<file path="src/rtl/load_store_unit.sv">
`default_nettype none
// ============================================================================
// load_store_unit: byte/half/word load-store engine for a synchronous data RAM.
// Optional sub-word support via macro LSU_SUBWORD_EN.  Revision 1.0
// ============================================================================
module load_store_unit #(
   parameter int MEM_AW = 11
) (
   input  logic        clk,
   input  logic        rst_n,
   input  logic        req_valid,
   output logic        req_ready,
   input  logic        req_we,
   input  logic [1:0]  req_size,
   input  logic        req_unsigned,
   input  logic [31:0] req_addr,
   input  logic [31:0] req_wdata,
   output logic        resp_valid,
   output logic [31:0] resp_rdata,
   output logic        resp_err,
   output logic        mem_en,
   output logic        mem_we,
   output logic [31:0] mem_addr,
   output logic [31:0] mem_din,
   input  logic [31:0] mem_dout
);

   localparam logic [1:0] SZ_WORD = 2'b10;
`ifdef LSU_SUBWORD_EN
   localparam logic [1:0] SZ_BYTE = 2'b00;
   localparam logic [1:0] SZ_HALF = 2'b01;
`endif

   typedef enum logic [2:0] {
      IDLE      = 3'd0,
      ACCESS    = 3'd1,
      LOAD_DATA = 3'd2,
`ifdef LSU_SUBWORD_EN
      RMW_DATA  = 3'd3,
      RMW_WRITE = 3'd4,
`endif
      RESP      = 3'd5
   } state_t;

   state_t      state_q, state_d;
   logic        we_q, we_d;
   logic [1:0]  size_q, size_d;
   logic        unsigned_q, unsigned_d;
   logic [31:0] addr_q, addr_d;
   logic [31:0] wdata_q, wdata_d;
   logic        resp_valid_q, resp_valid_d;
   logic        resp_err_q, resp_err_d;
   logic [31:0] resp_rdata_q, resp_rdata_d;
   logic        mem_en_q, mem_en_d;
   logic        mem_we_q, mem_we_d;
   logic [31:0] mem_addr_q, mem_addr_d;
   logic [31:0] mem_din_q, mem_din_d;

   logic        req_bad;
   logic [31:0] load_ext;
   logic        unused_bits;

   always_comb begin
      req_bad = 1'b0;
`ifdef LSU_SUBWORD_EN
      case (req_size)
         SZ_BYTE: req_bad = 1'b0;
         SZ_HALF: req_bad = req_addr[0];
         SZ_WORD: req_bad = |req_addr[1:0];
         default: req_bad = 1'b1;
      endcase
`else
      req_bad = (req_size != SZ_WORD) || (req_addr[1:0] != 2'b00);
`endif
   end

`ifdef LSU_SUBWORD_EN
   logic [7:0]  lane_byte;
   logic [15:0] lane_half;
   logic [31:0] store_merge;

   // Lane offsets come from the latched address; mem_dout is held by the RAM
   // while mem_en is low, so it is still valid in LOAD_DATA and RMW_DATA.
   always_comb begin
      lane_byte   = mem_dout[{addr_q[1:0], 3'b000} +: 8];
      lane_half   = mem_dout[{addr_q[1], 4'b0000} +: 16];
      store_merge = mem_dout;
      case (size_q)
         SZ_BYTE: begin
            load_ext = unsigned_q ? {24'd0, lane_byte} : {{24{lane_byte[7]}}, lane_byte};
            store_merge[{addr_q[1:0], 3'b000} +: 8] = wdata_q[7:0];
         end
         SZ_HALF: begin
            load_ext = unsigned_q ? {16'd0, lane_half} : {{16{lane_half[15]}}, lane_half};
            store_merge[{addr_q[1], 4'b0000} +: 16] = wdata_q[15:0];
         end
         default: load_ext = mem_dout;
      endcase
   end

   assign unused_bits = ^{req_addr[31:MEM_AW+2], addr_q[31:2], wdata_q[31:16]};
`else
   assign load_ext    = mem_dout;
   assign unused_bits = ^{req_addr[31:MEM_AW+2], unsigned_q, size_q, addr_q, wdata_q};
`endif

   always_comb begin
      state_d      = state_q;
      we_d         = we_q;
      size_d       = size_q;
      unsigned_d   = unsigned_q;
      addr_d       = addr_q;
      wdata_d      = wdata_q;
      resp_valid_d = 1'b0;
      resp_err_d   = 1'b0;
      resp_rdata_d = 32'd0;
      mem_en_d     = 1'b0;
      mem_we_d     = 1'b0;
      mem_addr_d   = mem_addr_q;
      mem_din_d    = mem_din_q;

      case (state_q)
         IDLE: begin
            if (req_valid) begin
               we_d       = req_we;
               size_d     = req_size;
               unsigned_d = req_unsigned;
               addr_d     = req_addr;
               wdata_d    = req_wdata;
               mem_addr_d = {{(32-MEM_AW){1'b0}}, req_addr[MEM_AW+1:2]};
               mem_din_d  = req_wdata;
               if (req_bad) begin
                  state_d      = RESP;
                  resp_valid_d = 1'b1;
                  resp_err_d   = 1'b1;
               end else begin
                  state_d  = ACCESS;
                  mem_en_d = 1'b1;
                  // Sub-word stores read first; only full words write here.
                  mem_we_d = req_we && (req_size == SZ_WORD);
               end
            end
         end
         ACCESS: begin
            if (!we_q) begin
               state_d = LOAD_DATA;
            end
`ifdef LSU_SUBWORD_EN
            else if (size_q != SZ_WORD) begin
               state_d = RMW_DATA;
            end
`endif
            else begin
               state_d      = RESP;
               resp_valid_d = 1'b1;
            end
         end
         LOAD_DATA: begin
            state_d      = RESP;
            resp_valid_d = 1'b1;
            resp_rdata_d = load_ext;
         end
`ifdef LSU_SUBWORD_EN
         RMW_DATA: begin
            state_d   = RMW_WRITE;
            mem_en_d  = 1'b1;
            mem_we_d  = 1'b1;
            mem_din_d = store_merge;
         end
         RMW_WRITE: begin
            state_d      = RESP;
            resp_valid_d = 1'b1;
         end
`endif
         RESP:    state_d = IDLE;
         default: state_d = IDLE;
      endcase
   end

   always_ff @(posedge clk or negedge rst_n) begin
      if (!rst_n) begin
         state_q      <= IDLE;
         we_q         <= 1'b0;
         size_q       <= 2'b00;
         unsigned_q   <= 1'b0;
         addr_q       <= 32'd0;
         wdata_q      <= 32'd0;
         resp_valid_q <= 1'b0;
         resp_err_q   <= 1'b0;
         resp_rdata_q <= 32'd0;
         mem_en_q     <= 1'b0;
         mem_we_q     <= 1'b0;
         mem_addr_q   <= 32'd0;
         mem_din_q    <= 32'd0;
      end else begin
         state_q      <= state_d;
         we_q         <= we_d;
         size_q       <= size_d;
         unsigned_q   <= unsigned_d;
         addr_q       <= addr_d;
         wdata_q      <= wdata_d;
         resp_valid_q <= resp_valid_d;
         resp_err_q   <= resp_err_d;
         resp_rdata_q <= resp_rdata_d;
         mem_en_q     <= mem_en_d;
         mem_we_q     <= mem_we_d;
         mem_addr_q   <= mem_addr_d;
         mem_din_q    <= mem_din_d;
      end
   end

   assign req_ready  = (state_q == IDLE);
   assign resp_valid = resp_valid_q;
   assign resp_err   = resp_err_q;
   assign resp_rdata = resp_rdata_q;
   assign mem_en     = mem_en_q;
   assign mem_we     = mem_we_q;
   assign mem_addr   = mem_addr_q;
   assign mem_din    = mem_din_q;

endmodule
`default_nettype wire

</file>
<file path="config.mk">
export PLATFORM = asap7
export DESIGN_NAME = load_store_unit
export DESIGN_NICKNAME = d
export VERILOG_FILES = /design/src/rtl/load_store_unit.sv
export SDC_FILE = /design/constraint.sdc
export NUM_CORES = 1
export LEC_CHECK = 0
export BUFFER_PORTS_ARGS = -buffer_cell BUFx2_ASAP7_75t_R
export CORE_MARGIN = 1
export CORE_UTILIZATION = 35
export CORNER = BC
export DETAILED_ROUTE_END_ITERATION = 8
export PLACE_DENSITY = 0.64
export SLEW_MARGIN = 0
export SYNTH_ARGS = -nofsm -noshare
export SYNTH_HDL_FRONTEND = slang
export SYNTH_SLANG_ARGS = --single-unit
</file>
<file path="constraint.sdc">
# times in ps, capacitances in fF
create_clock -name clk -period 150 [get_ports clk]
set_input_delay 30 -clock clk [delete_from_list [all_inputs] [get_ports clk]]
set_output_delay 30 -clock clk [all_outputs]
set_load 1 [all_outputs]
</file>
* Word-level counts from Yosys, hierarchy flattened *
Index checks and enable logic that the tools add are counted.

storage, ports and cells
  bits in registers = 83
  input port bits = 103
  output and inout bits = 101
  logic and storage cells = 35

operators by class
  equal/unequal tests = 5
  muxes and demuxes = 16
  reduce and logical (&&, ||, !) cells = 5

operators by type and width
  cell                                           number
  two-way mux 32 bit                             1
  two-way mux 1 bit                              10
  two-way mux 3 bit                              3
  case mux 3 bit (3 select lines)                1
  inequality test 2 bit, second input constant   2
  == test 3 x 1 -> 1 bit, second input constant  1
  == test 3 x 2 -> 1 bit, second input constant  1
  zero test 3 bit                                1
  case mux 1 bit (3 select lines)                1
  == test 2 bit, second input constant           1
  AND reduction 2 bit                            1
  nonzero test 2 bit                             1
  logical AND 1 bit                              1
  logical OR 1 bit                               1

* Depth between registers and ports, before layout *
Gate-level depths: netlist (run 1).

  depth after elaboration = 5
  gate-level depth with buffers = 5
  depth with buffers taken out = 3

* Worst setup path after synthesis (run 1) *
OpenSTA, ideal clock, no wires.

  path kind = register -> register
  start = register state_q[2]
  end = register mem_din_q[10] (netlist: mem_din[10])
  library setup time = 14.6 ps
  data arrival time = 138.6 ps
  data required time = 135.4 ps
  path slack = -3.3 ps
  stages on the path, launching flop included = 6
  path buffers = 2
  period minus slack after synthesis = 153.3 ps
  path through = DFFASRHQNx1 > AND4x2 > BUFx6f > BUFx6f > AND2x2 > AO21x2

on the way
  word-level cells in the longest chain between the ends = 2

ends and longest elaborated chain
  item                                  line  text
  start: declaration                    45    state_t state_q, state_d;
  start signal: assignment              196   state_q <= state_d;
  zero test 3 bit                       122   case (state_q)
  AND reduction 2 bit (no source line)  --
  end signal: assignment                208   mem_din_q <= mem_din_d;
  end: declaration                      57    logic [31:0] mem_din_q, mem_din_d;

No other way between the ends.
A chain may end at the register's enable or synchronous reset.

* Final worst setup path (run 1) *
  start = register state_q[2]
  end = register mem_din_q[0] (netlist: mem_din[0])

The elaborated chain is that of the path after synthesis.

==> run_summary.xml, run 1 <==
<?xml version="1.0" encoding="UTF-8"?>
<metrics>
  <group name="final_layout">
    <metric name="nNetsFinal" unit="">752</metric>
    <metric name="flow.area_growth_from_synthesis" unit="%">51.2</metric>
    <metric name="drive_gt1_share" unit="%">55.7</metric>
    <metric name="layoutNonFillerInstCount" unit="">742</metric>
    <metric name="antennaDiodeCount" unit="">0</metric>
  </group>
  <group name="setup_path">
    <metric name="maximum_fanout_count_along_the_critical_path" unit="">9</metric>
    <metric name="timing.critical_path.required" unit="ps">184</metric>
    <metric name="worst-endpoint-arrival" unit="ps">199</metric>
    <metric name="worstSetupStartpointType" unit="">register</metric>
    <metric name="timing_worst_setup_path_type" unit="">register to register</metric>
    <metric name="setup.worst_path.end_class" unit="">register</metric>
  </group>
  <group name="power_and_ir_drop">
    <metric name="vdd.ir_drop.worst" unit="mV">8.33</metric>
    <metric name="pwr-share-comb" unit="%">49.2</metric>
    <metric name="total_switching_power" unit="uW">1070</metric>
    <metric name="clock_power_share" unit="%">16.1</metric>
    <metric name="power_per_cell_area" unit="nW/um^2">44700</metric>
    <metric name="pwr-share-seq" unit="%">34.7</metric>
    <metric name="p_leak" unit="uW">0.0383</metric>
    <metric name="internal_power" unit="uW">2360</metric>
    <metric name="power_switching_share" unit="%">31.3</metric>
  </group>
  <group name="route">
    <metric name="route.antenna.remaining_nets" unit="">0</metric>
    <metric name="drt_iter0_markers" unit="">71</metric>
    <metric name="wl" unit="mm">1.17</metric>
    <metric name="wl_m3" unit="um">531</metric>
    <metric name="detail_route.wl_per_cell" unit="um">1.58</metric>
    <metric name="drt_first_pass_iters" unit="">3</metric>
    <metric name="m4RoutedLength" unit="um">158</metric>
    <metric name="drt-m2-wl" unit="um">404</metric>
    <metric name="vias" unit="">3901</metric>
    <metric name="drc_errors" unit="">0</metric>
    <metric name="via_per_inst" unit="">5.26</metric>
  </group>
  <group name="placed_design">
    <metric name="globalplace.congestion" unit="">0.555</metric>
    <metric name="detailed_place_hpwl" unit="um">844</metric>
    <metric name="io_buffers" unit="">162</metric>
    <metric name="post-place-cells" unit="">671</metric>
  </group>
  <group name="yosys">
    <metric name="synth_seq_cells" unit="">83</metric>
    <metric name="syn-mean-instance-area" unit="sq um">0.150</metric>
    <metric name="synthSimpleGateAreaFrac" unit="%">15.8</metric>
    <metric name="synth_compound_gate_area_share" unit="%">9.44</metric>
    <metric name="syn_area" unit="sq um">50.8</metric>
    <metric name="synth_comb_area_leader" unit="">simple AND/OR/NAND/NOR gates</metric>
    <metric name="synth-adder-area-share" unit="%">0</metric>
    <metric name="synth_cell_type_count" unit="">20</metric>
    <metric name="ys_warn_count" unit="">1</metric>
    <metric name="synth_seq_area_share" unit="%">61.9</metric>
    <metric name="synth_xor_area_share" unit="%">0</metric>
    <metric name="synthCells" unit="">338</metric>
  </group>
  <group name="clock_network">
    <metric name="cts_root_buf" unit="">BUFx4_ASAP7_75t_R</metric>
    <metric name="cts_max_path_bufs" unit="">2</metric>
    <metric name="numCtsBuffers" unit="">9</metric>
    <metric name="clk_latency" unit="ps">47</metric>
    <metric name="cts.htree.levels" unit="">3</metric>
    <metric name="clock-sinks" unit="">83</metric>
    <metric name="clkSlewWorstSetupHoldPaths" unit="ps">19</metric>
    <metric name="tritoncts" unit="">done</metric>
  </group>
  <group name="sta">
    <metric name="slew_viol_final" unit="">0</metric>
    <metric name="whs" unit="ps">4.09</metric>
    <metric name="final_hold_viol_count" unit="">0</metric>
    <metric name="setup_violations" unit="">71</metric>
    <metric name="clock_skew" unit="ps">2.95</metric>
    <metric name="slew-limit-headroom" unit="%">67.3</metric>
    <metric name="final_period_minus_worst_setup_slack" unit="ps">165</metric>
    <metric name="rsz0062_at_grt" unit="">yes</metric>
    <metric name="worst_pin_slew" unit="ps">105</metric>
    <metric name="worst_slack" unit="ps">-15.0</metric>
    <metric name="min_period_over_period" unit="%">110</metric>
    <metric name="clock.fmax" unit="MHz">6060</metric>
    <metric name="fin_tns_setup" unit="ps">-592</metric>
  </group>
  <group name="global_routing">
    <metric name="grtUsageTotal" unit="%">7.22</metric>
    <metric name="grt_pass1_vias" unit="">3946</metric>
    <metric name="grt_max_degree" unit="">56</metric>
    <metric name="grt_overflow_total" unit="">0</metric>
    <metric name="grt_pass1_wl" unit="mm">1.81</metric>
  </group>
  <group name="floorplan">
    <metric name="core.rowCount" unit="">44</metric>
    <metric name="die_h" unit="um">14.1</metric>
    <metric name="num_io_pins" unit="">204</metric>
    <metric name="initial_utilization" unit="%">35.7</metric>
    <metric name="floorplan.die_area" unit="sq um">197</metric>
    <metric name="fp.dieW" unit="um">14.1</metric>
    <metric name="coreArea" unit="sq um">142</metric>
  </group>
  <group name="outcome">
    <metric name="status" unit="">complete, but fails checks</metric>
    <metric name="failing_checks" unit="">setup timing</metric>
  </group>
  <group name="flow_run">
    <metric name="cap_violations" unit="">0</metric>
  </group>
  <group name="min_path">
    <metric name="hold_path.class" unit="">input pin to register</metric>
  </group>
</metrics>
## through the flow
step                      instance area [sq um]  utilization (%)  setup WS [ps]  total power (uW)
after floorplan                            55.3                -          -1.94              2160
after global placement                     68.5             48.1          -1.62              2610
after detailed placement                   68.5             48.1          -1.25              2630
after CTS                                  74.2             52.1          -16.5              3290
after global routing                       76.9             54.0          -18.7              3570
final                                      76.9             54.0          -15.0              3440
## critical path: stages, from the launching register on
cell,delay (ps)
DFFASRHQNx1_ASAP7_75t_R,48
BUFx3_ASAP7_75t_R,18
AND4x2_ASAP7_75t_R,36
BUFx6f_ASAP7_75t_R,19
AND2x2_ASAP7_75t_R,16
AO21x1_ASAP7_75t_R,12
## flip-flops by register name, indices dropped and copies added, names as in the netlist
| register | cells |
|---|---|
| resp_valid | 1 |
| we_q | 1 |
| mem_addr | 11 |
| resp_err | 1 |
| mem_din | 32 |
| mem_we | 1 |
| state_q | 3 |
| mem_en | 1 |
| resp_rdata | 32 |
## synthesized netlist by cell type (all sizes together)
cell,instances,area [sq um]
AO221,2,0.321
AND3,4,0.467
AND4,1,0.117
AND2,77,6.74
TIELO,1,0.0437
OR2,2,0.233
OR4,1,0.102
NOR2,1,0.0875
BUF,33,2.77
NOR3,1,0.160
INV,84,3.67
AO21,42,4.07
NAND2,1,0.146
OA21,4,0.408
DFFASRHQN,83,31.5
TIEHI,1,0.0437
## what timing repair did
action / 4_1_cts / 5_1_grt
endpoints found under the setup margin: 62 / 87
hold buffers: 36 / 1
endpoints found under the hold margin: 46 / 1
pin swaps: 8 / 18
gates cloned: 2 / 7
gates resized for setup: 16 / 47
setup buffers: 5 / 4
## cell families after synthesis
group,Yosys count
other,2
AND/OR/NAND/NOR,88
buffers and inverters,117
AO/OA/AOI/OAI,48
flip-flops,83
## power by group through the flow
stage	combinational, uW	clock [uW]	sequential (uW)
2_1_floorplan	949	0	1210
3_3_place_gp	1400	0	1220
3_5_place_dp	1410	0	1220
4_1_cts	1530	565	1200
5_1_grt	1780	585	1210
6_report	1690	553	1190
## layout make-up
class                           count  area [sq um]
Clock buffer                       13          1.57
Clock inverter                      3         0.233
Fill cell                         749          65.6
Inverter                           84          3.69
Multi-Input combinational cell    137          14.5
Sequential cell                    83          31.5
Tap cell                           88          2.57
Tie cell                          104          4.55
Timing Repair Buffer              230          18.3
## layout by cell type (no fill, tap or decap)
master | synthesis | final
AO21x2_ASAP7_75t_R | 27 | 27
AND4x2_ASAP7_75t_R | 1 | 2
BUFx4_ASAP7_75t_R | 0 | 9
INVx3_ASAP7_75t_R | 0 | 2
BUFx4f_ASAP7_75t_R | 0 | 1
AO221x2_ASAP7_75t_R | 2 | 2
AO21x1_ASAP7_75t_R | 15 | 15
NAND2x2_ASAP7_75t_R | 1 | 1
BUFx12_ASAP7_75t_R | 0 | 1
BUFx8_ASAP7_75t_R | 0 | 2
OA21x2_ASAP7_75t_R | 4 | 4
AND3x4_ASAP7_75t_R | 1 | 2
INVx2_ASAP7_75t_R | 0 | 1
INVx4_ASAP7_75t_R | 0 | 1
BUFx2_ASAP7_75t_R | 24 | 191
BUFx3_ASAP7_75t_R | 5 | 23
OR4x1_ASAP7_75t_R | 1 | 1
NOR3x1_ASAP7_75t_R | 1 | 1
OR2x6_ASAP7_75t_R | 0 | 2
DFFASRHQNx1_ASAP7_75t_R | 83 | 83
AND2x2_ASAP7_75t_R | 77 | 55
AND2x4_ASAP7_75t_R | 0 | 22
NOR2x1_ASAP7_75t_R | 1 | 1
BUFx6f_ASAP7_75t_R | 4 | 16
TIELOx1_ASAP7_75t_R | 1 | 21
AND3x1_ASAP7_75t_R | 3 | 2
INVx1_ASAP7_75t_R | 84 | 83
TIEHIx1_ASAP7_75t_R | 1 | 83
## final timing paths
path / from / to / slack (ps) / cells past startpoint
max: state_q[2]$_DFFE_PN0P_ / mem_din[0]$_DFFE_PN0P_ / -15 / 5
min: req_wdata[1] / mem_din[1]$_DFFE_PN0P_ / 4 / 3
max reg2reg: state_q[2]$_DFFE_PN0P_ / mem_din[0]$_DFFE_PN0P_ / -15 / 5
min reg2reg: we_q$_DFFE_PN0P_ / state_q[1]$_DFFE_PN0P_ / 41 / 1
max in group asynchronous: rst_n / mem_din[30]$_DFFE_PN0P_ / 108 / 3
min in group asynchronous: rst_n / resp_rdata[30]$_DFF_PN0_ / 5 / 3
## routing by layer
metal	global-route usage, %	part of all wire [%]	vias up
M1	-	-	1480
M2	15.1	34	2052
M3	13.4	45	278
M4	4.09	13	91
M5	3.21	6.7	0
M6	0	0	0
M7	0	0	-
Note: power is estimated with default switching activity, not from simulation.
==> run 2: changes to the inputs <==
--- a/config.mk
+++ b/config.mk
@@ -11,6 +11,8 @@
 export CORNER = BC
 export DETAILED_ROUTE_END_ITERATION = 8
 export PLACE_DENSITY = 0.64
+export RECOVER_POWER = 25
+export SKIP_CTS_REPAIR_TIMING = 1
 export SLEW_MARGIN = 0
 export SYNTH_ARGS = -nofsm -noshare
 export SYNTH_HDL_FRONTEND = slang
==> run 2 against run 1 <==
  * Cell count is 0.94% lower
  * Die area unchanged
  * The run still ends with setup timing unresolved
  * Non-clock buffer count decreased by 6
  * Clock power about the same
  * Critical endpoint is now req_ready
  * Sequential share of layout area up 0.98 points
  * Global-route usage fell by 0.33 points
  * Clock skew grew 0.060 ps
  * Sequential cell count is the same
  * Routed wire length decreased by 2.7%
  * Count of clock-buffer cells in the layout is the same
==> run_summary.xml, run 2 (synthesis gave the netlist of run 1 again) <==
<?xml version="1.0" encoding="UTF-8"?>
<metrics>
  <group name="outcome">
    <metric name="status" unit="">complete, but fails checks</metric>
    <metric name="failing_checks" unit="">setup timing</metric>
  </group>
  <group name="sta">
    <metric name="clock_skew" unit="ps">3.01</metric>
    <metric name="worst_slack" unit="ps">-17.9</metric>
    <metric name="min_period_over_period" unit="%">112</metric>
    <metric name="slew-limit-headroom" unit="%">30.0</metric>
    <metric name="fin_tns_setup" unit="ps">-686</metric>
    <metric name="final_hold_viol_count" unit="">0</metric>
    <metric name="worst_pin_slew" unit="ps">224</metric>
    <metric name="setup_violations" unit="">53</metric>
    <metric name="rsz0062_at_grt" unit="">yes</metric>
    <metric name="final_period_minus_worst_setup_slack" unit="ps">168</metric>
    <metric name="clock.fmax" unit="MHz">5960</metric>
    <metric name="slew_viol_final" unit="">0</metric>
  </group>
  <group name="clock_network">
    <metric name="cts_root_buf" unit="">BUFx4_ASAP7_75t_R</metric>
    <metric name="cts.htree.levels" unit="">3</metric>
    <metric name="clk_latency" unit="ps">47</metric>
    <metric name="cts_max_path_bufs" unit="">2</metric>
    <metric name="tritoncts" unit="">done</metric>
    <metric name="clkSlewWorstSetupHoldPaths" unit="ps">19</metric>
    <metric name="clock-sinks" unit="">83</metric>
    <metric name="numCtsBuffers" unit="">9</metric>
  </group>
  <group name="route">
    <metric name="wl" unit="mm">1.14</metric>
    <metric name="m4RoutedLength" unit="um">145</metric>
    <metric name="route.antenna.remaining_nets" unit="">0</metric>
    <metric name="via_per_inst" unit="">5.22</metric>
    <metric name="drt_iter0_markers" unit="">56</metric>
    <metric name="drc_errors" unit="">0</metric>
    <metric name="drt-m2-wl" unit="um">411</metric>
    <metric name="vias" unit="">3840</metric>
    <metric name="detail_route.wl_per_cell" unit="um">1.55</metric>
    <metric name="wl_m3" unit="um">505</metric>
    <metric name="drt_first_pass_iters" unit="">2</metric>
  </group>
  <group name="global_routing">
    <metric name="grt_pass1_wl" unit="mm">1.72</metric>
    <metric name="grt_pass1_vias" unit="">3683</metric>
    <metric name="grt_max_degree" unit="">56</metric>
    <metric name="grt_overflow_total" unit="">0</metric>
    <metric name="grtUsageTotal" unit="%">6.89</metric>
  </group>
  <group name="flow_run">
    <metric name="cap_violations" unit="">0</metric>
  </group>
  <group name="power_and_ir_drop">
    <metric name="vdd.ir_drop.worst" unit="mV">7.87</metric>
    <metric name="p_leak" unit="uW">0.0362</metric>
    <metric name="power_per_cell_area" unit="nW/um^2">44300</metric>
  </group>
  <group name="placed_design">
    <metric name="globalplace.congestion" unit="">0.555</metric>
    <metric name="io_buffers" unit="">162</metric>
    <metric name="place_area" unit="sq um">68.5</metric>
    <metric name="placement.setup.worst_slack" unit="ps">-1.25</metric>
    <metric name="detailed_place_hpwl" unit="um">844</metric>
    <metric name="post-place-cells" unit="">671</metric>
  </group>
  <group name="floorplan">
    <metric name="initial_utilization" unit="%">35.7</metric>
    <metric name="core.rowCount" unit="">44</metric>
    <metric name="die_h" unit="um">14.1</metric>
    <metric name="fp.dieW" unit="um">14.1</metric>
    <metric name="floorplan.die_area" unit="sq um">197</metric>
    <metric name="coreArea" unit="sq um">142</metric>
    <metric name="num_io_pins" unit="">204</metric>
  </group>
  <group name="final_layout">
    <metric name="fin_area" unit="sq um">75.1</metric>
    <metric name="nNetsFinal" unit="">745</metric>
    <metric name="layout_commonest_cell" unit="">BUFx2_ASAP7_75t_R</metric>
    <metric name="layout_common_cells" unit="">BUFx2_ASAP7_75t_R (193), INVx1_ASAP7_75t_R (84), DFFASRHQNx1_ASAP7_75t_R (83), TIEHIx1_ASAP7_75t_R (83), AND2x2_ASAP7_75t_R (70)</metric>
    <metric name="drive_gt1_share" unit="%">55.0</metric>
    <metric name="layoutNonFillerInstCount" unit="">735</metric>
    <metric name="antennaDiodeCount" unit="">0</metric>
    <metric name="flow.area_growth_from_synthesis" unit="%">47.7</metric>
  </group>
  <group name="setup_path">
    <metric name="timing.critical_path.required" unit="ps">120</metric>
    <metric name="worst-endpoint-arrival" unit="ps">138</metric>
    <metric name="timing_worst_setup_path_type" unit="">register to output port</metric>
    <metric name="setup.worst_path.end_class" unit="">output port</metric>
    <metric name="worstSetupStartpointType" unit="">register</metric>
    <metric name="maximum_fanout_count_along_the_critical_path" unit="">3</metric>
  </group>
  <group name="min_path">
    <metric name="hold_path.class" unit="">input pin to register</metric>
  </group>
</metrics>
==> run 2: changes by cell type in the layout (fill, tap and decap cells not counted) <==
| cell | before | now |
|---|---|---|
| AND2x2_ASAP7_75t_R | 55 | 70 |
| AND2x4_ASAP7_75t_R | 22 | 7 |
| BUFx3_ASAP7_75t_R | 23 | 18 |
| BUFx6f_ASAP7_75t_R | 16 | 13 |
| BUFx2_ASAP7_75t_R | 191 | 193 |
| AND4x2_ASAP7_75t_R | 2 | 1 |
| INVx1_ASAP7_75t_R | 83 | 84 |
| INVx2_ASAP7_75t_R | 1 | 0 |
| OR2x4_ASAP7_75t_R | 0 | 1 |
| OR2x6_ASAP7_75t_R | 2 | 1 |
==> run 2: worst paths after layout <==
path | from | endpoint | slack, ps | depth (start not counted)
min in group asynchronous | rst_n | resp_rdata[18]$_DFF_PN0_ | 15 | 3
setup / recovery | state_q[1]$_DFFE_PN0P_ | req_ready | -18 | 2
max in group asynchronous | rst_n | mem_addr[10]$_DFFE_PN0P_ | 59 | 3
hold reg to reg | we_q$_DFFE_PN0P_ | state_q[1]$_DFFE_PN0P_ | 41 | 1
hold / removal | mem_dout[11] | resp_rdata[11]$_DFF_PN0_ | 3 | 3
setup reg to reg | state_q[1]$_DFFE_PN0P_ | mem_addr[3]$_DFFE_PN0P_ | -18 | 5
==> run 2: metrics by stage <==
stage               hold WS (ps)  util [%]  power [uW]
global route              0.0591      52.7        3460
CTS                        -9.02      49.4        3180
detailed placement          41.7      48.1        2630
global placement            40.4      48.1        2610
floorplan                   13.1         -        2160
finish                      3.39      52.7        3320
==> run 2: final cells by class <==
type                            instances  area, sq um
Fill cell                             764         67.3
Timing Repair Buffer                  224         17.6
Multi-Input combinational cell        136         13.4
Clock buffer                           13         1.57
Inverter                               84         3.67
Sequential cell                        83         31.5
Tap cell                               88         2.57
Clock inverter                          3        0.233
Tie cell                              104         4.55
==> run 2: where the power goes <==
group | total (uW) | internal [uW] | switching (uW)
logic | 1570 | 917 | 656
registers | 1200 | 1100 | 93.5
clock network | 553 | 267 | 286
==> run 2: worst max-delay path, stage by stage (launching register included) <==
cell and delay [ps]:
DFFASRHQNx1_ASAP7_75t_R 51, AND3x4_ASAP7_75t_R 27, BUFx6f_ASAP7_75t_R 12
==> run 2: per-layer routing <==
layer  vias to the layer above  GRT usage [%]  part of all wire, %
M1                        1463              -                    -
M2                        2014           14.5                   36
M3                         271           12.1                   44
M4                          92           4.33                   13
M5                           0           3.46                  6.8
M6                           0              0                    0
M7                           -              0                    0
==> run 3: changes to the inputs <==
--- a/config.mk
+++ b/config.mk
@@ -5,12 +5,13 @@
 export SDC_FILE = /design/constraint.sdc
 export NUM_CORES = 1
 export LEC_CHECK = 0
+export ABC_AREA = 1
 export BUFFER_PORTS_ARGS = -buffer_cell BUFx2_ASAP7_75t_R
 export CORE_MARGIN = 1
 export CORE_UTILIZATION = 35
 export CORNER = BC
 export DETAILED_ROUTE_END_ITERATION = 8
-export PLACE_DENSITY = 0.64
+export PLACE_DENSITY = 0.6
 export RECOVER_POWER = 25
 export SKIP_CTS_REPAIR_TIMING = 1
 export SLEW_MARGIN = 0
==> constraint.sdc (replaced) <==
# times in ps, capacitances in fF
create_clock -name clk -period 220 [get_ports clk]
set_input_delay 44 -clock clk [delete_from_list [all_inputs] [get_ports clk]]
set_output_delay 44 -clock clk [all_outputs]
set_load 1 [all_outputs]
==> run 3 against run 2 <==
  * The flow now finishes without violations
  * Setup slack better by 32 ps
  * Worst hold slack got worse by 2.9 ps
  * Sequential cell count did not move
  * Critical path depth up 2
  * Die area rose by 10%
  * Register-to-register slack improved by 55 ps
  * Routed wire length grew 3.2%
  * Critical path type unchanged
  * Largest cell class unchanged
  * Highest routed layer unchanged
==> run_summary.xml, run 3 <==
<?xml version="1.0" encoding="UTF-8"?>
<metrics>
  <group name="floorplan">
    <metric name="num_io_pins" unit="">204</metric>
    <metric name="fp.dieW" unit="um">14.8</metric>
    <metric name="initial_utilization" unit="%">35.3</metric>
    <metric name="coreArea" unit="sq um">162</metric>
    <metric name="die_h" unit="um">14.8</metric>
    <metric name="core.rowCount" unit="">47</metric>
    <metric name="floorplan.die_area" unit="sq um">218</metric>
  </group>
  <group name="route">
    <metric name="vias" unit="">3887</metric>
    <metric name="via_per_inst" unit="">5.13</metric>
    <metric name="detail_route.wl_per_cell" unit="um">1.56</metric>
    <metric name="drc_errors" unit="">0</metric>
    <metric name="wl" unit="mm">1.18</metric>
    <metric name="drt_iter0_markers" unit="">33</metric>
    <metric name="drt_first_pass_iters" unit="">4</metric>
    <metric name="route.antenna.remaining_nets" unit="">0</metric>
  </group>
  <group name="clock_network">
    <metric name="numCtsBuffers" unit="">9</metric>
    <metric name="cts.htree.levels" unit="">3</metric>
    <metric name="clock-sinks" unit="">83</metric>
    <metric name="clk_latency" unit="ps">47</metric>
    <metric name="cts_root_buf" unit="">BUFx4_ASAP7_75t_R</metric>
    <metric name="clkSlewWorstSetupHoldPaths" unit="ps">19</metric>
    <metric name="tritoncts" unit="">done</metric>
    <metric name="cts_max_path_bufs" unit="">2</metric>
  </group>
  <group name="placed_design">
    <metric name="detailed_place_hpwl" unit="um">908</metric>
    <metric name="io_buffers" unit="">162</metric>
    <metric name="post-place-cells" unit="">722</metric>
    <metric name="globalplace.congestion" unit="">0.560</metric>
  </group>
  <group name="yosys">
    <metric name="syn_area" unit="sq um">57.1</metric>
    <metric name="synth_xor_area_share" unit="%">0</metric>
    <metric name="syn-mean-instance-area" unit="sq um">0.147</metric>
    <metric name="synth_comb_area_leader" unit="">simple AND/OR/NAND/NOR gates</metric>
    <metric name="yosys-top-cells-count" unit="">DFFASRHQNx1_ASAP7_75t_R (83), INVx1_ASAP7_75t_R (83), NAND2x1_ASAP7_75t_R (81)</metric>
    <metric name="synth_seq_cells" unit="">83</metric>
    <metric name="ys_warn_count" unit="">1</metric>
    <metric name="synthSimpleGateAreaFrac" unit="%">23.4</metric>
    <metric name="synth-main-ff-cell" unit="">DFFASRHQNx1_ASAP7_75t_R</metric>
    <metric name="synthCells" unit="">389</metric>
    <metric name="synth_compound_gate_area_share" unit="%">9.40</metric>
    <metric name="async_reset_ff_share" unit="%">100</metric>
    <metric name="synth_cell_type_count" unit="">19</metric>
    <metric name="synth-adder-area-share" unit="%">0</metric>
    <metric name="synth_largest_type_area_fraction" unit="%">55.1</metric>
    <metric name="synth_seq_area_share" unit="%">55.1</metric>
    <metric name="yosys-top-cells-area" unit="">DFFASRHQNx1_ASAP7_75t_R (55%), NAND2x1_ASAP7_75t_R (12%), OAI21x1_ASAP7_75t_R (9.0%)</metric>
    <metric name="post-synth-top-area-cell" unit="">DFFASRHQNx1_ASAP7_75t_R</metric>
  </group>
  <group name="final_layout">
    <metric name="layoutNonFillerInstCount" unit="">757</metric>
    <metric name="layout_common_cells" unit="">BUFx2_ASAP7_75t_R (180), INVx1_ASAP7_75t_R (83), DFFASRHQNx1_ASAP7_75t_R (83), TIEHIx1_ASAP7_75t_R (83), NAND2x1_ASAP7_75t_R (81)</metric>
    <metric name="drive_gt1_share" unit="%">38.8</metric>
    <metric name="flow.area_growth_from_synthesis" unit="%">35.4</metric>
    <metric name="nNetsFinal" unit="">762</metric>
    <metric name="layout_commonest_cell" unit="">BUFx2_ASAP7_75t_R</metric>
    <metric name="antennaDiodeCount" unit="">0</metric>
  </group>
  <group name="global_routing">
    <metric name="grtUsageTotal" unit="%">6.67</metric>
    <metric name="grt_pass1_vias" unit="">3902</metric>
    <metric name="grt_max_degree" unit="">46</metric>
    <metric name="grt_pass1_wl" unit="mm">1.81</metric>
    <metric name="grt_overflow_total" unit="">0</metric>
  </group>
  <group name="setup_path">
    <metric name="setup.worst_path.end_class" unit="">output port</metric>
    <metric name="timing.critical_path.required" unit="ps">176</metric>
    <metric name="rr_worst_depth" unit="">5</metric>
    <metric name="timing_worst_setup_path_type" unit="">register to output port</metric>
    <metric name="maximum_fanout_count_along_the_critical_path" unit="">4</metric>
    <metric name="worstSetupStartpointType" unit="">register</metric>
    <metric name="setup_slack_of_the_worst_register_to_register_path" unit="ps">37</metric>
    <metric name="worst-endpoint-arrival" unit="ps">162</metric>
  </group>
  <group name="sta">
    <metric name="clock_skew" unit="ps">2.40</metric>
    <metric name="slew-limit-headroom" unit="%">69.8</metric>
    <metric name="slew_viol_final" unit="">0</metric>
    <metric name="rsz0062_at_grt" unit="">no</metric>
    <metric name="fin_tns_setup" unit="ps">0</metric>
    <metric name="final_hold_viol_count" unit="">0</metric>
    <metric name="min_period_over_period" unit="%">93.4</metric>
    <metric name="setup_violations" unit="">0</metric>
    <metric name="final_period_minus_worst_setup_slack" unit="ps">206</metric>
    <metric name="worst_pin_slew" unit="ps">96.6</metric>
    <metric name="clock.fmax" unit="MHz">4860</metric>
  </group>
  <group name="power_and_ir_drop">
    <metric name="p_leak" unit="uW">0.0350</metric>
    <metric name="power_per_cell_area" unit="nW/um^2">30400</metric>
    <metric name="total_power" unit="uW">2350</metric>
    <metric name="vdd.ir_drop.worst" unit="mV">7.05</metric>
  </group>
  <group name="min_path">
    <metric name="hold_path.class" unit="">input pin to asynchronous set/reset pin</metric>
  </group>
  <group name="outcome">
    <metric name="status" unit="">completed</metric>
  </group>
  <group name="flow_run">
    <metric name="cap_violations" unit="">0</metric>
  </group>
</metrics>
==> run 3: logic make-up (layout without fill, tap and decap cells) <==
group,Yosys count,count (layout)
other cells,2,104
simple gates,138,138
compound gates,46,46
flops,83,83
buf+inv,120,292
==> run 3: per-layer routing <==
layer | wire length (um) | vias to the layer above | GRT usage, %
M7 | 0 | - | 0
M6 | 0 | 0 | 0
M5 | 100 | 0 | 4.15
M4 | 150 | 108 | 3.47
M3 | 539 | 258 | 12.7
M2 | 387 | 1990 | 12.8
M1 | - | 1531 | -
==> run 3: final cells by class <==
cell class                 instances  area (sq um)
multi-input combinational        184          18.7
sequential                        83          31.5
clock buffer                       9         0.919
tap                               94          2.74
timing repair buffer             193          14.6
fill                             895          84.4
clock inverter                     6         0.510
tie                              104          4.55
inverter                          84          3.73
==> run 3: final timing paths <==
| path | start | endpoint |
|---|---|---|
| worst max-delay path | state_q[2]$_DFFE_PN0P_ | req_ready |
| worst min-delay path | rst_n | mem_din[20]$_DFFE_PN0P_ |
| worst max register to register | state_q[0]$_DFFE_PN0P_ | mem_din[25]$_DFFE_PN0P_ |
| worst min register to register | we_q$_DFFE_PN0P_ | state_q[1]$_DFFE_PN0P_ |
| max in group asynchronous | rst_n | mem_addr[2]$_DFFE_PN0P_ |
| min in group clk | mem_dout[0] | resp_rdata[0]$_DFF_PN0_ |
==> run 3: critical path: stages (launching register included) <==
cell and delay (ps):
DFFASRHQNx1_ASAP7_75t_R 44, BUFx6f_ASAP7_75t_R 17, NAND2x2_ASAP7_75t_R 16, NOR2x1_ASAP7_75t_R 15, BUFx2_ASAP7_75t_R 19
==> run 3: power breakdown <==
part	switching, uW	internal (uW)	leakage [uW]
logic	704	494	0.0250
registers	64.2	762	0.00900
clock network	206	115	0.00106
total	975	1370	0.0350
==> run 3: per-stage QoR <==
stage	hold slack [ps]	util (%)	setup slack [ps]	area, sq um
after floorplan	27.1	-	61.1	61.5
after global placement	42.8	46.0	28.9	74.4
after detailed placement	44.2	46.0	28.8	74.4
after CTS	2.08	46.9	-0.131	75.8
after global routing	0.0850	47.8	5.47	77.3
final	0.468	47.8	14.4	77.3
